==> src/rtl/upscaler_pkg.sv <==
// Shared types for the upscaler stream blocks: pixel width, pixel type and
// the frame-tracking states used by the source selector.
package upscaler_pkg;

    localparam int PIX_W = 24;

    typedef logic [PIX_W-1:0] pix_t;

    typedef enum logic [1:0] {
        BOUNDARY,
        IN_FRAME,
        DRAIN
    } mux_state_e;

endpackage

==> src/rtl/stream_reg_slice.sv <==
// Single-stage valid/ready pipeline register. Accepts a new beat whenever the
// stage is empty or being drained, so it sustains one beat per cycle.
module stream_reg_slice #(
    parameter int W = 25
) (
    input  logic         clk,
    input  logic         rst_n,
    input  logic         in_valid,
    input  logic [W-1:0] in_data,
    output logic         in_ready,
    output logic         out_valid,
    output logic [W-1:0] out_data,
    input  logic         out_ready
);

    logic         valid_reg;
    logic [W-1:0] data_reg;

    assign in_ready  = !valid_reg || out_ready;
    assign out_valid = valid_reg;
    assign out_data  = data_reg;

    // Payload only moves on an accepted beat; it is held while stalled or idle.
    always_ff @(posedge clk or negedge rst_n) begin
        if (!rst_n) begin
            valid_reg <= 1'b0;
            data_reg  <= '0;
        end else if (in_valid && in_ready) begin
            valid_reg <= 1'b1;
            data_reg  <= in_data;
        end else if (out_ready) begin
            valid_reg <= 1'b0;
        end
    end

endmodule

==> src/rtl/pixel_stream_mux.sv <==
// N-input pixel stream selector. Source switches are deferred to frame
// boundaries so an output frame never mixes pixels from two sources.
module pixel_stream_mux
    import upscaler_pkg::*;
#(
    parameter int  DATA_W = PIX_W,
    parameter int  NUM_IN = 4,
    localparam int SEL_W  = $clog2(NUM_IN)
) (
    input  logic                     clk,
    input  logic                     rst_n,
    input  logic [SEL_W-1:0]         sel_req,
    input  logic                     sel_req_valid,
    input  logic [NUM_IN-1:0]        in_valid,
    input  logic [NUM_IN*DATA_W-1:0] in_data,
    input  logic [NUM_IN-1:0]        in_last,
    output logic [NUM_IN-1:0]        in_ready,
    output logic                     out_valid,
    output logic [DATA_W-1:0]        out_data,
    output logic                     out_last,
    input  logic                     out_ready,
    output logic [SEL_W-1:0]         active_sel,
    output logic                     switch_pending,
    output logic                     sel_err
);

    mux_state_e       state_reg;
    logic [SEL_W-1:0] active_sel_reg;
    logic [SEL_W-1:0] pending_sel_reg;
    logic             switch_pending_reg;
    logic             sel_err_reg;

    logic [DATA_W-1:0] ch_data [NUM_IN];
    logic              cur_valid;
    logic              cur_last;
    logic [DATA_W-1:0] cur_data;
    logic              slice_ready;
    logic [DATA_W:0]   slice_q;
    logic              accept;
    logic              sel_in_range;
    logic              req_legal;
    logic              req_is_active;

    genvar gi;
    generate
        for (gi = 0; gi < NUM_IN; gi++) begin : g_ch
            assign ch_data[gi]  = in_data[gi*DATA_W +: DATA_W];
            assign in_ready[gi] = slice_ready && (active_sel_reg == SEL_W'(gi));
        end

        // With a power-of-two channel count every encodable index is valid.
        if ((1 << SEL_W) == NUM_IN) begin : g_range_full
            assign sel_in_range = 1'b1;
        end else begin : g_range_cmp
            assign sel_in_range = (sel_req < SEL_W'(NUM_IN));
        end
    endgenerate

    assign cur_valid     = in_valid[active_sel_reg];
    assign cur_last      = in_last[active_sel_reg];
    assign cur_data      = ch_data[active_sel_reg];
    assign accept        = cur_valid && slice_ready;
    assign req_legal     = sel_req_valid && sel_in_range;
    assign req_is_active = (sel_req == active_sel_reg);

    stream_reg_slice #(
        .W (DATA_W + 1)
    ) u_slice (
        .clk       (clk),
        .rst_n     (rst_n),
        .in_valid  (cur_valid),
        .in_data   ({cur_last, cur_data}),
        .in_ready  (slice_ready),
        .out_valid (out_valid),
        .out_data  (slice_q),
        .out_ready (out_ready)
    );

    assign out_last       = slice_q[DATA_W];
    assign out_data       = slice_q[DATA_W-1:0];
    assign active_sel     = active_sel_reg;
    assign switch_pending = switch_pending_reg;
    assign sel_err        = sel_err_reg;

    always_ff @(posedge clk or negedge rst_n) begin
        if (!rst_n) begin
            state_reg          <= BOUNDARY;
            active_sel_reg     <= '0;
            pending_sel_reg    <= '0;
            switch_pending_reg <= 1'b0;
            sel_err_reg        <= 1'b0;
        end else begin
            sel_err_reg <= sel_req_valid && !sel_in_range;

            case (state_reg)
                BOUNDARY: begin
                    // A frame opening this cycle belongs to the old source, so a
                    // simultaneous request to a different source must wait.
                    if (accept && !cur_last) begin
                        if (req_legal && !req_is_active) begin
                            state_reg          <= DRAIN;
                            pending_sel_reg    <= sel_req;
                            switch_pending_reg <= 1'b1;
                        end else begin
                            state_reg <= IN_FRAME;
                        end
                    end else if (req_legal) begin
                        active_sel_reg <= sel_req;
                    end
                end

                IN_FRAME: begin
                    if (accept && cur_last) begin
                        state_reg <= BOUNDARY;
                        if (req_legal) begin
                            active_sel_reg <= sel_req;
                        end
                    end else if (req_legal && !req_is_active) begin
                        state_reg          <= DRAIN;
                        pending_sel_reg    <= sel_req;
                        switch_pending_reg <= 1'b1;
                    end
                end

                DRAIN: begin
                    if (accept && cur_last) begin
                        state_reg          <= BOUNDARY;
                        switch_pending_reg <= 1'b0;
                        active_sel_reg     <= req_legal ? sel_req : pending_sel_reg;
                    end else if (req_legal) begin
                        if (req_is_active) begin
                            state_reg          <= IN_FRAME;
                            switch_pending_reg <= 1'b0;
                        end else begin
                            pending_sel_reg <= sel_req;
                        end
                    end
                end

                default: begin
                    state_reg          <= BOUNDARY;
                    switch_pending_reg <= 1'b0;
                end
            endcase
        end
    end

endmodule

==> config.mk <==
export PLATFORM = asap7
export DESIGN_NAME = pixel_stream_mux
export DESIGN_NICKNAME = d
export VERILOG_FILES = /design/src/rtl/upscaler_pkg.sv /design/src/rtl/stream_reg_slice.sv /design/src/rtl/pixel_stream_mux.sv
export SDC_FILE = /design/constraint.sdc
export NUM_CORES = 1
export LEC_CHECK = 0
export BUFFER_PORTS_ARGS = -buffer_cell BUFx2_ASAP7_75t_R
export CAP_MARGIN = 10
export CORE_UTILIZATION = 50
export CORNER = WC
export DETAILED_ROUTE_END_ITERATION = 6
export MAX_ROUTING_LAYER = M5
export PLACE_DENSITY = 0.84
export SETUP_SLACK_MARGIN = 40.0
export SYNTH_ARGS = -nofsm -noshare
export SYNTH_HDL_FRONTEND = slang
export SYNTH_HIERARCHICAL = 1
export SYNTH_MINIMUM_KEEP_SIZE = 0
export SYNTH_SLANG_ARGS = --single-unit
==> constraint.sdc <==
# times in ps, capacitances in fF
create_clock -name clk -period 470 [get_ports clk]
set_input_delay 47 -clock clk [delete_from_list [all_inputs] [get_ports clk]]
set_output_delay 47 -clock clk [all_outputs]
set_load 1 [all_outputs]
==> asap7_excerpts/config.mk <==
# From asap7/config.mk (excerpt)
# The design's config.mk overrides what is set with ?=.
export DONT_USE_CELLS          = *x1p*_ASAP7* *xp*_ASAP7*
export DONT_USE_CELLS          += SDF* ICG*
export IO_PLACER_H             ?= M4
export IO_PLACER_V             ?= M5
export PLACE_DENSITY ?= 0.60
export MIN_ROUTING_LAYER       ?= M2
export MIN_CLK_ROUTING_LAYER   ?= M4
export MAX_ROUTING_LAYER       ?= M7
==> asap7_excerpts/tech.lef <==
# From asap7/lef/asap7_tech_1x_201209.lef (excerpt)
LAYER M1
  TYPE ROUTING ;
  DIRECTION VERTICAL ;
  PITCH 0.036 ;
  WIDTH 0.018 ;
END M1
LAYER M2
  TYPE ROUTING ;
  DIRECTION HORIZONTAL ;
  WIDTH 0.018 ;
  PITCH 0.045 0.036 ;
END M2
LAYER M3
  TYPE ROUTING ;
  DIRECTION VERTICAL ;
  PITCH 0.036 ;
  WIDTH 0.018 ;
END M3
LAYER M4
  TYPE ROUTING ;
  DIRECTION HORIZONTAL ;
  PITCH 0.048 ;
  WIDTH 0.024 ;
END M4
LAYER M5
  TYPE ROUTING ;
  DIRECTION VERTICAL ;
  PITCH 0.048 ;
  WIDTH 0.024 ;
END M5
LAYER M6
  TYPE ROUTING ;
  DIRECTION HORIZONTAL ;
  PITCH 0.064 ;
  WIDTH 0.032 ;
END M6
LAYER M7
  TYPE ROUTING ;
  DIRECTION VERTICAL ;
  PITCH 0.064 ;
  WIDTH 0.032 ;
  TYPE ROUTING ;
  DIRECTION VERTICAL ;
END M7
# From asap7/lef/asap7sc7p5t_28_R_1x_220121a.lef (excerpt)
SITE asap7sc7p5t
  CLASS CORE ;
  SIZE 0.054 BY 0.270 ;
END asap7sc7p5t
==> asap7_excerpts/setRC.tcl <==
# From asap7/setRC.tcl (excerpt)
# Resistance in kohm and capacitance in fF, per um of wire. Final timing uses extracted values instead.
set_layer_rc -layer M2 -resistance 4.62311E-02 -capacitance 1.84542E-01
set_layer_rc -layer M3 -resistance 3.63251E-02 -capacitance 1.53955E-01
set_layer_rc -layer M4 -resistance 2.03083E-02 -capacitance 1.89434E-01
set_layer_rc -layer M5 -resistance 1.93005E-02 -capacitance 1.71593E-01
set_layer_rc -layer M6 -resistance 1.18619E-02 -capacitance 1.76146E-01
set_layer_rc -layer M7 -resistance 1.25311E-02 -capacitance 1.47030E-01
set_wire_rc -signal -resistance 3.23151E-02 -capacitance 1.73323E-01
set_wire_rc -clock -resistance 5.13971E-02 -capacitance 1.44549E-01
==> asap7_excerpts/cells.lib <==
/* Parts of the Liberty data used for synthesis and timing (excerpt, values as in the source). It
   holds, for a selection of cell families, the type with the most total area after synthesis of run
   1. Some cells of the worst setup path after synthesis of run 1 are included. Delay tables are
   given for some arcs of that path. Of an arc's conditions, only those that set its delay on the
   path are kept. All files have the units and conditions of the first. Everything else is left out.
   */
/* asap7/lib/NLDM/asap7sc7p5t_AO_RVT_SS_nldm_211120.lib.gz */
library (asap7sc7p5t_AO_RVT_SS_nldm_211120) {
  delay_model : table_lookup;
  capacitive_load_unit (1,ff);
  leakage_power_unit : "1pW";
  time_unit : "1ps";
  voltage_unit : "1V";
  input_threshold_pct_fall : 50;
  input_threshold_pct_rise : 50;
  nom_temperature : 100;
  nom_voltage : 0.63;
  output_threshold_pct_fall : 50;
  output_threshold_pct_rise : 50;
  slew_lower_threshold_pct_fall : 10;
  slew_lower_threshold_pct_rise : 10;
  slew_upper_threshold_pct_fall : 90;
  slew_upper_threshold_pct_rise : 90;
  operating_conditions (PVT_0P63V_100C) {
    process : 1;
    temperature : 100;
    voltage : 0.63;
  }
  lu_table_template (delay_template_7x7_x1) {
    variable_1 : input_net_transition;
    variable_2 : total_output_net_capacitance;
  }
  cell (AO21x1_ASAP7_75t_R) {
    area : 0.08748;
    leakage_power () {
      value : 1595.57;
    }
    pin (Y) {
      direction : output;
      function : "(A1 * A2) + (B)";
      max_capacitance : 46.08;
    }
    pin (A1) {
      direction : input;
      capacitance : 0.514506;
      rise_capacitance : 0.514506;
      fall_capacitance : 0.50706;
    }
    pin (A2) {
      direction : input;
      capacitance : 0.528252;
      rise_capacitance : 0.528014;
      fall_capacitance : 0.528252;
    }
    pin (B) {
      direction : input;
      capacitance : 0.529141;
      rise_capacitance : 0.525341;
      fall_capacitance : 0.529141;
    }
  }
  cell (AOI21x1_ASAP7_75t_R) {
    area : 0.11664;
    pin (Y) {
      direction : output;
      function : "(!A1 * !B) + (!A2 * !B)";
      max_capacitance : 23.04;
      timing () {
        related_pin : "B";
        timing_sense : negative_unate;
        timing_type : combinational;
        when : "(A1 * !A2)";
        cell_rise (delay_template_7x7_x1) {
          index_1 ("5, 10, 20, 40, 80, 160, 320");
          index_2 ("0.36, 0.72, 1.44, 2.88, 5.76, 11.52, 23.04");
          values ( \
            "12.7283, 15.146, 19.8562, 29.1023, 47.4111, 83.8864, 156.739", \
            "14.0341, 16.4854, 21.2389, 30.6509, 48.9096, 85.3163, 158.189", \
            "17.0664, 19.4792, 24.1901, 33.5064, 51.896, 88.2735, 161.183", \
            "21.4104, 24.5949, 30.3571, 39.7861, 58.305, 94.8436, 167.674", \
            "26.7855, 31.1011, 38.696, 51.1951, 71.2068, 107.711, 180.429", \
            "33.5176, 39.1619, 48.9716, 65.8487, 92.5095, 132.828, 206.324", \
            "41.4762, 48.7961, 61.6573, 83.9761, 119.51, 174.22, 258.916" \
          );
        }
      }
    }
    pin (A1) {
      direction : input;
      capacitance : 1.02945;
      rise_capacitance : 1.02081;
      fall_capacitance : 1.02945;
    }
    pin (A2) {
      direction : input;
      capacitance : 0.885352;
      rise_capacitance : 0.885352;
      fall_capacitance : 0.883103;
    }
    pin (B) {
      direction : input;
      capacitance : 1.06635;
      rise_capacitance : 1.06635;
      fall_capacitance : 1.06424;
    }
  }
}
/* asap7/lib/NLDM/asap7sc7p5t_OA_RVT_SS_nldm_211120.lib.gz */
library (asap7sc7p5t_OA_RVT_SS_nldm_211120) {
  lu_table_template (delay_template_7x7_x1) {
    variable_1 : input_net_transition;
    variable_2 : total_output_net_capacitance;
  }
  cell (OA211x2_ASAP7_75t_R) {
    area : 0.11664;
    leakage_power () {
      value : 2244.72;
    }
    pin (Y) {
      direction : output;
      function : "(A1 * B * C) + (A2 * B * C)";
      max_capacitance : 92.16;
      timing () {
        related_pin : "A1";
        timing_sense : positive_unate;
        timing_type : combinational;
        cell_fall (delay_template_7x7_x1) {
          index_1 ("5, 10, 20, 40, 80, 160, 320");
          index_2 ("1.44, 2.88, 5.76, 11.52, 23.04, 46.08, 92.16");
          values ( \
            "48.7493, 54.8439, 64.547, 80.7502, 109.99, 166.318, 278.167", \
            "49.9649, 56.0692, 65.7736, 81.9416, 111.195, 167.538, 279.357", \
            "52.2261, 58.3237, 67.9616, 84.1614, 113.373, 169.702, 281.57", \
            "56.8861, 62.9885, 72.6912, 88.8438, 118.083, 174.419, 286.267", \
            "65.9658, 72.1268, 81.8807, 97.9023, 127.023, 183.384, 295.138", \
            "79.7234, 86.2773, 96.5354, 113.163, 142.785, 199.203, 310.913", \
            "99.7409, 106.917, 117.877, 135.451, 165.633, 221.99, 334.234" \
          );
        }
      }
    }
    pin (A1) {
      direction : input;
      capacitance : 0.452518;
      rise_capacitance : 0.450054;
      fall_capacitance : 0.452518;
    }
    pin (A2) {
      direction : input;
      capacitance : 0.481403;
      rise_capacitance : 0.481403;
      fall_capacitance : 0.480953;
    }
    pin (B) {
      direction : input;
      capacitance : 0.364942;
      rise_capacitance : 0.364942;
      fall_capacitance : 0.359935;
    }
    pin (C) {
      direction : input;
      capacitance : 0.375156;
      rise_capacitance : 0.375156;
      fall_capacitance : 0.368269;
    }
  }
}
/* asap7/lib/NLDM/asap7sc7p5t_SEQ_RVT_SS_nldm_220123.lib */
library (asap7sc7p5t_SEQ_RVT_SS_nldm_220123) {
  cell (DFFASRHQNx1_ASAP7_75t_R) {
    area : 0.37908;
    leakage_power () {
      value : 4004.39;
    }
    pin (QN) {
      direction : output;
      function : "IQN";
      max_capacitance : 46.08;
    }
    pin (CLK) {
      direction : input;
      capacitance : 0.433982;
      rise_capacitance : 0.433982;
      fall_capacitance : 0.433396;
    }
    pin (D) {
      direction : input;
      capacitance : 0.527811;
      rise_capacitance : 0.527811;
      fall_capacitance : 0.521693;
    }
    pin (RESETN) {
      direction : input;
      capacitance : 0.704025;
      rise_capacitance : 0.704025;
      fall_capacitance : 0.701066;
    }
    pin (SETN) {
      direction : input;
      capacitance : 1.02641;
      rise_capacitance : 1.02641;
      fall_capacitance : 1.0259;
    }
    ff (IQN,IQNN) {
      clear : "!SETN";
      clocked_on : "CLK";
      next_state : "!D";
      preset : "!RESETN";
    }
  }
}
/* asap7/lib/NLDM/asap7sc7p5t_SIMPLE_RVT_SS_nldm_211120.lib.gz */
library (asap7sc7p5t_SIMPLE_RVT_SS_nldm_211120) {
  cell (AND2x2_ASAP7_75t_R) {
    area : 0.08748;
    leakage_power () {
      value : 2258.46;
    }
    pin (Y) {
      direction : output;
      function : "(A * B)";
      max_capacitance : 92.16;
    }
    pin (A) {
      direction : input;
      capacitance : 0.447496;
      rise_capacitance : 0.447496;
      fall_capacitance : 0.437154;
    }
    pin (B) {
      direction : input;
      capacitance : 0.490388;
      rise_capacitance : 0.489888;
      fall_capacitance : 0.490388;
    }
  }
}
# Word level (Yosys, flattened, before mapping)
# Index checks and enable logic that the tools add are counted.
# word_totals
register_bits	33
input_bits	110
output_inout_bits	34
word_cells	83
# classes
n_lt_le_gt_ge	2
n_eq_ne	17
n_mux	37
n_bitwise	1
n_reduce_logical	20
# ops
cell	n
$bmux 24 s2	1
$mux 24	2
$mux 2	18
$pmux 2 s3	3
$ne 2x2->1 const B	8
$reduce_and 4->1	3
$mux 1	10
$ne 3x3->1 const B	3
$logic_and 1x1->1	8
$eq 2x2->1 const B	3
$reduce_and 6->1	1
$bmux 1 s2	2
$eq 2x1->1 const B	2
$logic_not 2->1	2
$ge 3x3->1 const B	1
$logic_not 1->1	3
$lt 2x3->1 const B	1
$not 2->3	1
$pmux 1 s3	1
$reduce_bool 3->1	1
$eq 2x2->1	1
$reduce_bool 2->1	1
$logic_or 1x1->1	1

# Longest topological paths before layout
# Gate-level depths: netlist of run 1.
# depth
ltp_word	6
mapped_depth	8

# Cells and area by module
# The synthesis of run 1 kept the hierarchy.
# modules_own_cells
mod	n_inst	cells_each	area_each_um2	seq_area_each_um2
pixel_stream_mux	1	237	23.109	2.654
stream_reg_slice	1	118	18.065	9.856

# Worst setup path after synthesis of run 1
# OpenSTA, ideal clock, no wires.
# synth_timing
path_kind	register -> register
from	reg u_slice.valid_reg, in the netlist u_slice/out_valid
to	reg active_sel_reg[0], in the netlist active_sel[0]
t_arrival_ps	390.7
required_ps	433.5
slack_ps	42.7
stages_incl_launch_ff	9
path_buffers	2
synth_period_minus_slack_ps	427.3
path_cell_list	DFFASRHQNx1 > BUFx6f > OR2x2 > BUFx2 > AND2x2 > AO221x1 > OA21x2 > OA211x2 > AOI21x1
# synth_between
elab_chain_cells	6
word_cells_on_any_way	9
# synth_lines
item	line	rtl
start, declared	stream_reg_slice.sv:16	logic valid_reg;
start signal, assigned	stream_reg_slice.sv:26	valid_reg <= 1'b0;
start signal, assigned	stream_reg_slice.sv:29	valid_reg <= 1'b1;
start signal, assigned	stream_reg_slice.sv:32	valid_reg <= 1'b0;
$logic_not 1->1 *	stream_reg_slice.sv:19	assign in_ready = !valid_reg || out_ready;
$logic_or 1x1->1 *	stream_reg_slice.sv:19	
via slice_ready	pixel_stream_mux.sv:37	logic slice_ready;
$logic_and 1x1->1 *	pixel_stream_mux.sv:62	assign accept = cur_valid && slice_ready;
$logic_and 1x1->1, on equally long branches	pixel_stream_mux.sv:113, pixel_stream_mux.sv:126, pixel_stream_mux.sv:99	
$ne 2x2->1 (no line)	n/a	
$reduce_and 4->1 (no line) *	n/a	
end signal, assigned	pixel_stream_mux.sv:108	active_sel_reg <= sel_req;
end signal, assigned	pixel_stream_mux.sv:116	active_sel_reg <= sel_req;
end signal, assigned	pixel_stream_mux.sv:129	active_sel_reg <= req_legal ? sel_req : pending_sel_reg;
end, declared	pixel_stream_mux.sv:28	logic [SEL_W-1:0] active_sel_reg;
# The timed path passes the listed nets; every way through them passes the cells marked *.
# A chain may end at the register's enable or synchronous reset.

# Worst setup path after layout of run 1
# layout_timing
from	reg active_sel_reg[1], in the netlist active_sel[1]
to	reg active_sel_reg[1], in the netlist active_sel[1]
# layout_between
elab_chain_cells	6
word_cells_on_any_way	16
# layout_lines
item	line
$bmux 1 s2, on equally long branches	pixel_stream_mux.sv:59, pixel_stream_mux.sv:60
$mux 1, on equally long branches	pixel_stream_mux.sv:59, pixel_stream_mux.sv:60
$logic_and 1x1->1 or $logic_not 1->1 (tied branches)	pixel_stream_mux.sv:62, pixel_stream_mux.sv:99
$logic_and 1x1->1, on equally long branches	pixel_stream_mux.sv:113, pixel_stream_mux.sv:126, pixel_stream_mux.sv:99
$ne 2x2->1 (no line)	n/a
$reduce_and 4->1 (no line)	n/a
# Several ways; a longest one is shown, not always the timed one. The select of a mux whose other input is x is not followed.

# The excerpt's cells in the synthesized netlist of run 1
# synth_cells_by_type
cell	n	total_area_um2
DFFASRHQNx1	33	12.510
AO21x1	59	5.161
AND2x2	54	4.724
OA211x2	28	3.266
AOI21x1	6	0.700
types not in the excerpt (21)	175	14.813
total	355	41.174

# Worst setup path after synthesis of run 1, arc by arc
# OpenSTA, ideal clock, no wires.
# synth_launch
path_kind	register -> register
launch_clk_at_ps	0.0
# synth_path_arcs
cell	pins	edge_in_out	input_transition_ps	fanout	load_fF	cell_delay_ps
DFFASRHQNx1	CLK -> QN	rise -> fall	0.0	1	1.12	83.7
BUFx6f	A -> Y	fall -> fall	40.5	10	6.10	39.6
OR2x2	A -> Y	fall -> fall	18.2	1	0.51	35.6
BUFx2	A -> Y	fall -> fall	13.0	6	3.40	36.5
AND2x2	B -> Y	fall -> fall	24.3	2	1.53	35.5
AO221x1	A2 -> Y	fall -> fall	16.0	3	1.58	53.7
OA21x2	B -> Y	fall -> fall	27.8	4	2.43	36.2
OA211x2	A1 -> Y	fall -> fall	22.9	1	1.06	51.3
AOI21x1	B -> Y	fall -> rise	22.6	1	0.53	18.8
# synth_path_end
t_arrival_ps	390.7
required_ps	433.5
slack_ps	42.7

==> flow_results.org, run 1 <==
** Routing
- Dividing the detail-routed wire length by the instance count gives 1.83 µm.
- DRC marker count from the first detailed-route iteration :: 110
- The first detailed-routing pass took 4 iterations.
- Number of nets with antenna violations after routing :: 0
- Routed wire length :: 1090 µm
- After detailed routing, the number of remaining DRC violations is 0.
- Vias per Instance :: 6.42
- The detailed router placed 3,834 vias in this run.

** Clocking
- Buffers inserted during clock tree synthesis total 5.
- TritonCTS built the clock tree.
- Hold-fix buffers, CTS :: 0
- The clock passes through at most 2 buffers.
- Clock tree synthesis found a total of 33 sinks.
- The H-tree was split into 2 levels.
- The later pin in the worst-skew pair is clocked with a latency of 78 ps.
- After clock tree synthesis, the clock-pin slew on the worst setup and hold paths is 47 ps.
- The tree is rooted in a BUFx2_ASAP7_75t_R.

** Timing
- Layout Skew :: 8.30 ps
- For the pin with the worst max-slew slack, the measured transition is 237 ps.
- Relative slew slack :: 26.0%
- Total negative slack :: 0 ps
- Of the available clock period, the critical path in the final layout requires 95.4%.
- Final critical path time including I/O delays and setup :: 448 ps
- Setup repair after global routing could not meet its margin everywhere.
- Max Clk Rate :: 2230 MHz
- Setup violations remaining at the end of the flow were counted as 0.
- The final max-slew violation count was 0.
- Count of final hold-check violations :: 0

** Logic synthesis
- Post-synthesis sequential element count :: 33
- Cell taking the most area after synthesis :: DFFASRHQNx1_ASAP7_75t_R
- The cell area that synthesis handed to floorplanning was 41.2 µm².
- Top cell type's share of synthesized area :: 30.4%
- Synthesis produced 355 cells.
- In the post-synthesis netlist, the biggest area contributors are DFFASRHQNx1_ASAP7_75t_R 30%, AO21x1_ASAP7_75t_R 13%, AND2x2_ASAP7_75t_R 11%.
- Proportion of synthesized flip-flops having asynchronous set or reset :: 100%
- A synthesized cell averages 0.116 µm².
- Commonest cells in the synthesized netlist :: 59 x AO21x1_ASAP7_75t_R, 54 x AND2x2_ASAP7_75t_R, 39 x INVx1_ASAP7_75t_R
- Count of yosys warnings during synthesis :: 33
- For this run, the leading register cell type out of synthesis is DFFASRHQNx1_ASAP7_75t_R.
- Sequential cells were found to cover 30.4% of the synthesized design area.
- Yosys instantiated no cell more often than AO21x1_ASAP7_75t_R.
- Distinct cell type count after synthesis :: 26

** Floorplan
- Standard-cell rows :: 33
- Count of pins on the block boundary :: 144
- The core region is 80.4 µm².
- Measured along the x axis, the die boundary spans 11.1 µm.
- Initial cell density of the core :: 51.2%
- The die is 11.1 µm tall.
- Area of the die :: 123 µm²

** Pwr
- Max IR drop VDD :: 0.00340 V
- The analysis attributes to cell leakage a power of 610 nW.
- In this run the power density over the cells is 11,300 nW/µm².

** Placed design
- Final GP Congestion :: 0.584
- Number of buffers added on ports :: 142
- Summed over all nets, the half-perimeter wirelength after detailed placement is 841 µm.

** Finish
- At the end of the flow the core is filled with cells to 69.2%.
- From synthesis to final layout, the design area changed by 35.0%.
- The final layout contains 640 nets.
- Fraction of layout cells with a size suffix above 1 :: 63.8%
- The register with the most flip-flops in the layout has 25 of them.
- Number of antenna cells inserted :: 0

** Worst setup path
- Data on the critical path is required at its endpoint by 523 ps.
- Traced cell by cell, the critical path runs through BUFx3 > BUFx12f > NAND2x2 > OA211x2 > AO21x2 > OR3x1 > OA211x2 > AOI21x1.
- The worst register-to-register path has a depth of 8.
- Category of the worst setup path launch point :: flop
- The worst setup path is of the reg2reg kind.
- Delay of the slowest critical-path stage :: 111 ps
- Sort of element at the end of the critical path :: flop
- Critical-path cell with the highest stage delay :: DFFASRHQNx1_ASAP7_75t_R
- Top fanout value on the critical path :: 7
- The cell that appears most often on the critical path is OA211x2_ASAP7_75t_R.
- Signal arrival time at the worst endpoint :: 501 ps

** Global route
- Entering global routing, the biggest net connects 34 pins.
- Overall Global Routing Usage :: 14.2%
- The number of global-route vias before repair came to 3,788.
- Global-route wire length before repair :: 1730 µm
- After global routing the overflow that remains totals 0.

** Run status
- The flow ran to the end, and the final reports show no timing, DRC or antenna violations.

** Min path
- Worst hold-check path type :: in2async

** Run
- Max-cap violations in this run came to 0.
area by class of cell:
class | instances | area [µm²]
fillers | 473 | 24.8
multi-input cells | 251 | 24.2
repair buffers | 166 | 13.0
flip-flops and latches | 33 | 12.5
well taps | 66 | 1.92
inverters | 39 | 1.74
tie cells | 34 | 1.49
clock buffers | 7 | 0.612
clock inverters | 1 | 0.0729
stage by stage:
| stage | power (mW) | instance area, µm² | hold slack, ps | instances | setup WS, ps |
|---|---|---|---|---|---|
| 2_1_floorplan | 0.489 | 42.5 | 18.8 | 386 | 42.7 |
| 3_5_place_dp | 0.561 | 53.3 | 85.0 | 579 | 2.55 |
| 4_1_cts | 0.623 | 55.3 | 6.98 | 595 | 20.8 |
| 3_3_place_gp | 0.554 | 53.3 | 82.1 | 579 | 10.9 |
| 6_report | 0.629 | 55.6 | 6.90 | 597 | 21.5 |
| 5_1_grt | 0.654 | 55.6 | 8.44 | 597 | 11.9 |
cell families (layout without fill, tap and decap cells):
logic type / Yosys count / in the layout / synth area share (%)
compound gates: 147 / 148 / 35.9
buf+inv: 69 / 213 / 10.9
other cells: 3 / 34 / 0.319
flops: 33 / 33 / 30.4
xor+xnor: 2 / 2 / 0.779
simple gates: 101 / 101 / 21.7
cell usage in the layout, fill, tap and decap left out, drive strengths merged:
| cell | netlist | routed |
|---|---|---|
| AND2 | 54 | 54 |
| AND3 | 6 | 6 |
| AND4 | 2 | 2 |
| AO21 | 79 | 79 |
| AO221 | 1 | 1 |
| AO32 | 1 | 1 |
| AOI21 | 6 | 6 |
| AOI22 | 1 | 1 |
| BUF | 30 | 173 |
| DFFASRHQN | 33 | 33 |
| INV | 39 | 40 |
| NAND2 | 5 | 5 |
| NAND3 | 1 | 1 |
| NOR2 | 1 | 1 |
| OA21 | 28 | 28 |
| OA211 | 28 | 28 |
| OAI21 | 3 | 4 |
| OR2 | 29 | 29 |
| OR3 | 3 | 3 |
| TIEHI | 2 | 33 |
| TIELO | 1 | 1 |
| XOR2 | 2 | 2 |
report_power, final:
part           switching [mW]  internal, mW
Combinational           0.193         0.268
Sequential             0.0142         0.114
Clock                  0.0224        0.0164
Total                   0.229         0.398
layer usage:
layer | track usage (%) | routed length [µm]
M2 | 23.4 | 391
M3 | 21.1 | 505
M4 | 3.12 | 94
M5 | 5.87 | 100
M6 | - | 0
M7 | - | 0
worst paths after layout:
kind / from / to / slack, ps
min in group clk: sel_req_valid / state_reg[1]$_DFFE_PN0P_ / 26
worst max-delay path: active_sel[1]$_DFFE_PN0P_ / active_sel[1]$_DFFE_PN0P_ / 22
worst max register to register: active_sel[1]$_DFFE_PN0P_ / active_sel[1]$_DFFE_PN0P_ / 22
max in group asynchronous: rst_n / u_slice/out_data[0]$_DFFE_PN0P_ / 405
worst min-delay path: rst_n / pending_sel_reg[1]$_DFFE_PN0P_ / 7
worst min register to register: pending_sel_reg[0]$_DFFE_PN0P_ / pending_sel_reg[0]$_DFFE_PN0P_ / 83
worst max-delay path, delay by kind of cell (launching register included):
family	cells	cell delay [ps]
AOI/OAI and AO/OA	4	181
buffers and inverters	2	72
DFF	1	111
and+or+nand+nor	2	62
what timing repair did:
item	4_1_cts	5_1_grt
pin swaps	3	2
endpoints found under the setup margin	35	33
resized for setup	17	1
setup buffers	5	2
cloned	3	0
Power figures use the tool's default switching activity.
==> run 2: changes to the inputs <==
Settings changed: CORE_UTILIZATION 50 to 45, PLACE_DENSITY 0.84 to 0.8.
Clock period 470 ps to 400 ps, I/O delays scaled along.
==> flow_results.org, run 2 (same netlist as run 1, synthesis figures left out) <==
** Worst setup path
- Worst reg-to-reg path cell count :: 8
- STA classifies the critical path startpoint as a flop.
- Data on the critical path is required at its endpoint by 448 ps.
- Setup slack of the worst register-to-register path :: -37 ps
- The worst register-to-register path ends at u_slice/out_data[16]$_DFFE_PN0P_.
- Among all stages on the critical path, the largest delay is contributed by DFFASRHQNx1_ASAP7_75t_R.
- In this run the critical register-to-register path is launched from active_sel[1]$_DFFE_PN0P_.
- Sort of element at the end of the critical path :: flop
- In this run the worst path has a maximum fanout of 8.
- STA puts the critical path data arrival time at 486 ps.
- Critical path type :: reg2reg
- The critical path goes through BUFx6f > AND2x4 > AO21x1 > OR2x2 > OA21x2 > OAI21x1 > BUFx3 > AO21x2.
- For this run, the slowest stage of the critical path takes 109 ps.

** Timing
- The final max-slew violation count was 0.
- The tightest hold path in the finished design has a slack of -1.87 ps.
- Counting I/O delays and the setup requirement, the final critical path takes 437 ps.
- The worst pin sits at a relative slew slack of 26.0%.
- At the pin with the least slew margin, the transition time is 237 ps.
- Setup repair after global routing missed its margin :: yes
- Across all setup checks in the final design, the least slack found is -37.3 ps.
- Final clock period utilization by the worst path :: 109%
- Setup violations remaining at the end of the flow were counted as 33.
- Static timing analysis puts the maximum clock frequency at 2290 MHz.
- Total negative slack :: -887 ps
- The total count of hold-check failures in the final report was 5.
- Clock skew on the completed layout was measured at 8.54 ps.

** Floorplan
- Once the floorplan was initialized, standard cells occupied 45.8% of the core.
- The floorplan step defined a core boundary enclosing 89.8 µm².
- Standard-cell rows :: 35
- The floorplan step defined a die boundary enclosing 134 µm².
- Die height :: 11.6 µm
- Pin placement for this block handled 144 I/O pins.
- Horiz. Die Dim :: 11.6 µm

** Pwr
- Leakage :: 641 nW
- Total power for the finished layout comes to 0.771 mW.
- Power per cell area :: 13,500 nW/µm²
- Max IR drop VDD :: 0.00447 V

** Clocking
- The H-tree was split into 2 levels.
- Root buffer cell :: BUFx2_ASAP7_75t_R
- Clock tree from TritonCTS :: built
- Clock slew at the register clock pins of the worst setup and hold paths :: 51 ps
- The number of hold buffers added after CTS was 0.
- CTS saw 33 sinks.
- Clk Latency, worst-skew pair :: 78 ps
- In this run the deepest clock path goes through 2 buffers.
- In this run, CTS created clock tree buffers numbering 5.

** Run status
- The checks that failed: negative hold slack, negative setup slack.
- The run finished, with violations left.

** Global route
- In the global route stage, overall resource usage came out at 13.0%.
- The total overflow left after global routing is 0.
- The first global-routing pass estimated 1750 µm of wire.
- The number of global-route vias before repair came to 3,939.
- In the global route stage, M2 resource usage came out at 20.6%.
- Global routing used 3.06% of the available M4 tracks.
- Global routing consumed, on the M3 layer, 19.7% of the routing resources.
- The global routing stage identified its most utilized layer as M2.
- Entering global routing, the biggest net connects 41 pins.

** Routing
- Using the TritonRoute via totals, the vias-per-cell ratio works out to 6.33.
- After the first detailed-routing iteration, the DRC count stood at 94.
- Routed vias :: 3,861
- Detail-routed net length per standard cell :: 1.79 µm
- Wires add up to 1090 µm.
- Iteration count of the initial detailed-routing pass :: 5
- Post-route DRC :: 0
- Number of nets with antenna violations after routing :: 0

** Finish
- The register with the most flip-flops in the layout has 25 of them.
- Final instance area :: 57.2 µm²
- The final layout contains 649 nets.
- Registers take 12.5 µm².
- Number of antenna cells inserted :: 0
- Summing all multi-input logic gate instances after layout gives 24.2 µm².
- Signed area change from the synthesized netlist to the final layout :: 38.8%
- The post-route netlist has 64.4% of its cells at a drive strength greater than 1.
- The finished layout holds 610 standard cells, fillers aside.
- Most common library cell in the layout ignoring fill and taps :: BUFx2_ASAP7_75t_R
- Leaving out fill and tap cells, the most frequent cells in the layout are 160 x BUFx2_ASAP7_75t_R, 58 x AO21x1_ASAP7_75t_R, 51 x AND2x2_ASAP7_75t_R.
- Filler Cells Inserted :: 499
- Finished Core Util :: 63.6%

** Min path
- Worst hold-check path type :: in2async

** Run
- Max capacitance violation total :: 0

** Placed design
- Pre-CTS setup slack :: -31.2 ps
- Half-perimeter wire length of the detailed placement result :: 841 µm
- Final GP Congestion :: 0.591
- Once placement finished, the instance area stood at 54.3 µm².
- Cell count after placement :: 589
- Number of buffers added on ports :: 142
## run 2: changes by cell type in the layout (fill, tap and decap cells not counted), sizes merged
cell,previous run,this run
OAI21,4,3
BUF,173,183
## run 2: layer usage
metal  up-vias  wire length [µm]
M7           -                 0
M1        1520                 -
M6           0                 0
M3         280               510
M5           0               105
M4         112               104
M2        1949               370
## run 2: repair_timing
action                                  4_1_cts  5_1_grt
cloned                                        3        1
endpoints found under the setup margin       40       40
pin swaps                                    23       17
setup buffers                                 9        0
gates resized for setup                      21        6
## run 2: how the worst max path moves through the flow
stage,startpoint,endpoint,slack [ps],cells after the start
global route,active_sel[1]$_DFFE_PN0P_,u_slice/out_data[19]$_DFFE_PN0P_,-48,8
global placement,active_sel[1]$_DFFE_PN0P_,u_slice/out_data[17]$_DFFE_PN0P_,-28,8
detailed placement,active_sel[1]$_DFFE_PN0P_,u_slice/out_data[0]$_DFFE_PN0P_,-31,8
CTS,active_sel[1]$_DFFE_PN0P_,u_slice/out_data[16]$_DFFE_PN0P_,-34,8
finish,active_sel[1]$_DFFE_PN0P_,u_slice/out_data[16]$_DFFE_PN0P_,-37,8
floorplan,active_sel[1]$_DFFE_PN0P_,u_slice/out_data[3]$_DFFE_PN0P_,-16,8
## run 2: cell type report
type,instances,share of cell area (%)
repair buffers,176,25.3
flip-flops and latches,33,21.9
multi-input cells,250,42.4
tie cells,34,2.60
clock buffers,7,1.07
inverters,39,3.04
well taps,70,3.57
clock inverters,1,0.128
## run 2: worst max-delay path, delay by kind of cell (launching register included)
family,cells,cell delay (ps)
flip-flops,1,109
buffers and inverters,2,92
AND/OR/NAND/NOR,2,67
AO/OA/AOI/OAI,4,138
## run 2: power breakdown
part	switching (mW)	leakage, nW	total, mW	internal (mW)
clock network	0.0266	10.0	0.0459	0.0193
logic	0.235	553	0.577	0.341
registers	0.0137	78.7	0.148	0.134
==> run 3: changes to the inputs <==
Settings changed: CORE_ASPECT_RATIO from default to 0.9, CORE_UTILIZATION 45 to 44, SYNTH_HIERARCHICAL 1 to default, SYNTH_MINIMUM_KEEP_SIZE 0 to default.
==> flow_results.org, run 3 <==
** Logic synthesis
- Synthesis handed over a netlist of 335 instances.
- For this run, the number of Yosys warnings is 1.
- A synthesized cell averages 0.117 µm².
- After synthesis, the netlist uses 28 different library cells.
- In the post-synthesis netlist, the cell with the most instances is AO21x1_ASAP7_75t_R.
- Top cell type's share of synthesized area :: 31.8%
- Commonest cells in the synthesized netlist :: 82 x AO21x1_ASAP7_75t_R, 55 x AND2x2_ASAP7_75t_R, 35 x INVx1_ASAP7_75t_R
- Most used flip-flop cell after synthesis :: DFFASRHQNx1_ASAP7_75t_R
- Sequential share of the synthesized area :: 31.8%
- Of all flip-flops after synthesis, the portion carrying an async set or reset was 100%.
- Cell taking the most area after synthesis :: DFFASRHQNx1_ASAP7_75t_R
- By area the synthesized netlist is led by DFFASRHQNx1_ASAP7_75t_R 32%, AO21x1_ASAP7_75t_R 18%, AND2x2_ASAP7_75t_R 12%.
- Summing every instance area after synthesis gives 39.3 µm².
- Post-synthesis sequential element count :: 33

** Finish
- Number of antenna cells inserted :: 0
- Final instance area :: 55.3 µm²
- Highest-count cells in the layout ignoring fill and taps :: 165 x BUFx2_ASAP7_75t_R, 82 x AO21x1_ASAP7_75t_R, 53 x AND2x2_ASAP7_75t_R
- Most common library cell in the layout ignoring fill and taps :: BUFx2_ASAP7_75t_R
- Fraction of layout cells with a size suffix above 1 :: 58.9%
- The register with the most flip-flops in the layout has 25 of them.
- Layout Nets :: 637
- The layout has 517 filler cells.
- The count of cells in the finished layout, fillers not included, comes to 592.
- From synthesis to final layout, the design area changed by 40.7%.

** Placed design
- Summing all placed instances gives a cell area of 52.9 µm².
- Number of buffers added on ports :: 142
- Timing analysis after detailed placement gives a worst setup slack of -40.4 ps.
- At the end of routability-driven placement, the weighted congestion stood at 0.580.
- Half-perimeter wire length of the detailed placement result :: 828 µm
- Counting tap cells, the placed design contains a total of 571 instances.

** Clocking
- Clock slew at the register clock pins of the worst setup and hold paths :: 48 ps
- The H-tree generated during clock tree synthesis spans 2 levels.
- Root buffer cell :: BUFx2_ASAP7_75t_R
- Counting the buffers created by CTS gives 5.
- The clock drives 33 sinks.
- Hold-fix buffers, CTS :: 0
- CTS max path bufs :: 2
- Clk Latency, worst-skew pair :: 76 ps
- TritonCTS built the clock tree.

** Timing
- The routed design could run at a clock period as short as 428 ps.
- Max Clk Rate :: 2330 MHz
- Final setup slack of the worst path :: -28.5 ps
- Worst Max-Slew Pin Slew :: 227 ps
- Dividing the final minimum period by the clock period gives 107%.
- The clock arrives with 7.22 ps of skew.
- Final setup vio count :: 34
- Final hold slack :: -2.02 ps
- Slew Limit Fails :: 0
- For the final routed database, the setup TNS stands at -719 ps.
- Count of final hold-check violations :: 7
- Setup repair after global routing missed its margin :: yes
- Relative slew slack :: 29.1%

** Global route
- Overall Global Routing Usage :: 12.5%
- Global-route wire length before repair :: 1640 µm
- Entering global routing, the biggest net connects 35 pins.
- Vias in the first global route :: 3,636
- After global routing the overflow that remains totals 0.

** Pwr
- Power per cell area :: 13,100 nW/µm²
- Internal power component :: 0.452 mW
- Clock network fraction of design power :: 6.2%
- Combinational logic is responsible for 73.2% of the overall power.
- The share of total power dissipated in sequential elements is 20.6%.
- Max IR drop VDD :: 0.00579 V
- In this run the power spent charging and discharging nets is 0.269 mW.
- In this run the static leakage power is 608 nW.
- Of the total power, the share spent switching nets is 37.2%.

** Floorplan
- The die is 12.0 µm wide.
- The initialized floorplan defines 32 standard-cell rows.
- Initial cell density of the core :: 45.8%
- Placeable Area :: 85.8 µm²
- The die covers 131 µm².
- Pin placement for this block handled 144 I/O pins.
- Die height :: 11.0 µm

** Routing
- Before antenna repair, the detailed router went through 4 iterations.
- Using the TritonRoute via totals, the vias-per-cell ratio works out to 6.29.
- Dividing the detail-routed wire length by the instance count gives 1.74 µm.
- In this run, the number of DRC markers left after iteration 0 of detailed routing was 123.
- The detail route stage leaves a number of antenna-violating nets equal to 0.
- Post-route DRC :: 0
- The final route contains 3,723 vias.
- Routed wire length :: 1030 µm

** Worst setup path
- STA classifies the critical path startpoint as a flop.
- Data required time of the critical path :: 470 ps
- In this run the worst path has a maximum fanout of 8.
- The setup path with the least slack is of type reg2reg.
- Across all register-to-register paths, the minimum setup slack is -28 ps.
- Sort of element at the end of the critical path :: flop
- At the worst endpoint, the arrival time is 499 ps.

** Run status
- The checks that failed: negative hold slack, negative setup slack.
- The flow ran to the end, but the final reports show violations.

** Min path
- Worst hold-check path type :: in2async

** Run
- Across the run, the number of max-cap violations was 0.
==> run 3: cell count changes in the layout (fill, tap and decap cells not counted), moves of 3 or more <==
cell,previous run,this run
BUFx3_ASAP7_75t_R,4,10
AO21x1_ASAP7_75t_R,58,82
OA21x2_ASAP7_75t_R,28,1
AO21x2_ASAP7_75t_R,21,0
AOI21x1_ASAP7_75t_R,6,3
INVx1_ASAP7_75t_R,37,34
BUFx12f_ASAP7_75t_R,3,0
OR3x1_ASAP7_75t_R,3,0
NOR2x1_ASAP7_75t_R,1,8
AND3x1_ASAP7_75t_R,6,9
BUFx2_ASAP7_75t_R,160,165
==> run 3: what timing repair did <==
action / in CTS / in global routing
pin swaps: 10 / 18
resized for setup: 17 / 12
setup endpoints to repair: 38 / 37
setup buffers: 7 / 4
gates cloned: 0 / 2
==> run 3: path summary, 6_finish.rpt <==
| kind | start | end | cells past startpoint |
|---|---|---|---|
| worst max-delay path | active_sel[0]$_DFFE_PN0P_ | u_slice.out_data[22]$_DFFE_PN0P_ | 7 |
| worst min-delay path | rst_n | active_sel[0]$_DFFE_PN0P_ | 1 |
| worst max register to register | active_sel[0]$_DFFE_PN0P_ | u_slice.out_data[22]$_DFFE_PN0P_ | 7 |
| worst min register to register | u_slice.out_data[24]$_DFFE_PN0P_ | u_slice.out_data[24]$_DFFE_PN0P_ | 1 |
| max in group asynchronous | rst_n | u_slice.out_data[23]$_DFFE_PN0P_ | 1 |
| min in group clk | sel_req[1] | pending_sel_reg[1]$_DFFE_PN0P_ | 3 |
==> run 3: power by group through the flow <==
stage	registers, mW	clock network (mW)	logic [mW]
final	0.149	0.0448	0.529
after global routing	0.150	0.0471	0.556
after CTS	0.149	0.0452	0.510
after detailed placement	0.151	0	0.489
after global placement	0.151	0	0.482
after floorplan	0.149	0	0.396
==> run 3: cell type report <==
| class | instances | area [µm²] | share of cell area, % |
|---|---|---|---|
| clock inverters | 1 | 0.0729 | 0.132 |
| inverters | 36 | 1.62 | 2.93 |
| flip-flops and latches | 33 | 12.5 | 22.6 |
| multi-input cells | 235 | 22.8 | 41.2 |
| repair buffers | 182 | 14.3 | 25.9 |
| well taps | 64 | 1.87 | 3.38 |
| tie cells | 34 | 1.49 | 2.69 |
| clock buffers | 7 | 0.612 | 1.11 |
==> run 3: per-stage QoR <==
step                util [%]  total power [mW]
global route            64.4             0.753
CTS                     63.5             0.704
floorplan                  -             0.545
global placement        61.6             0.633
detailed placement      61.6             0.640
finish                  64.4             0.722
==> run 3: logic make-up after synthesis <==
| logic type | share of synthesized area [%] |
|---|---|
| AOI/OAI and AO/OA | 32.9 |
| other | 0.223 |
| buffers and inverters | 10.3 |
| DFF | 31.8 |
| and+or+nand+nor | 23.5 |
| xor gates and xnor gates | 1.22 |
==> run 3: metal layers <==
layer / vias to the layer above / share of wire [%] / GRT usage [%] / wire length [µm]
M1: 1464 / - / - / -
M2: 1887 / 36 / 20.8 / 368
M3: 276 / 46 / 18.4 / 473
M4: 96 / 11 / 3.21 / 110
M5: 0 / 7.7 / 4.83 / 80
M6: 0 / 0 / - / 0
M7: - / 0 / - / 0
==> run 3: critical path: stages, from the launching register on <==
cell and delay, ps:
DFFASRHQNx1_ASAP7_75t_R 107, BUFx6f_ASAP7_75t_R 42, AND2x4_ASAP7_75t_R 29, AO21x1_ASAP7_75t_R 42, AO22x2_ASAP7_75t_R 68, BUFx6f_ASAP7_75t_R 41, OA211x2_ASAP7_75t_R 55, AO21x1_ASAP7_75t_R 36
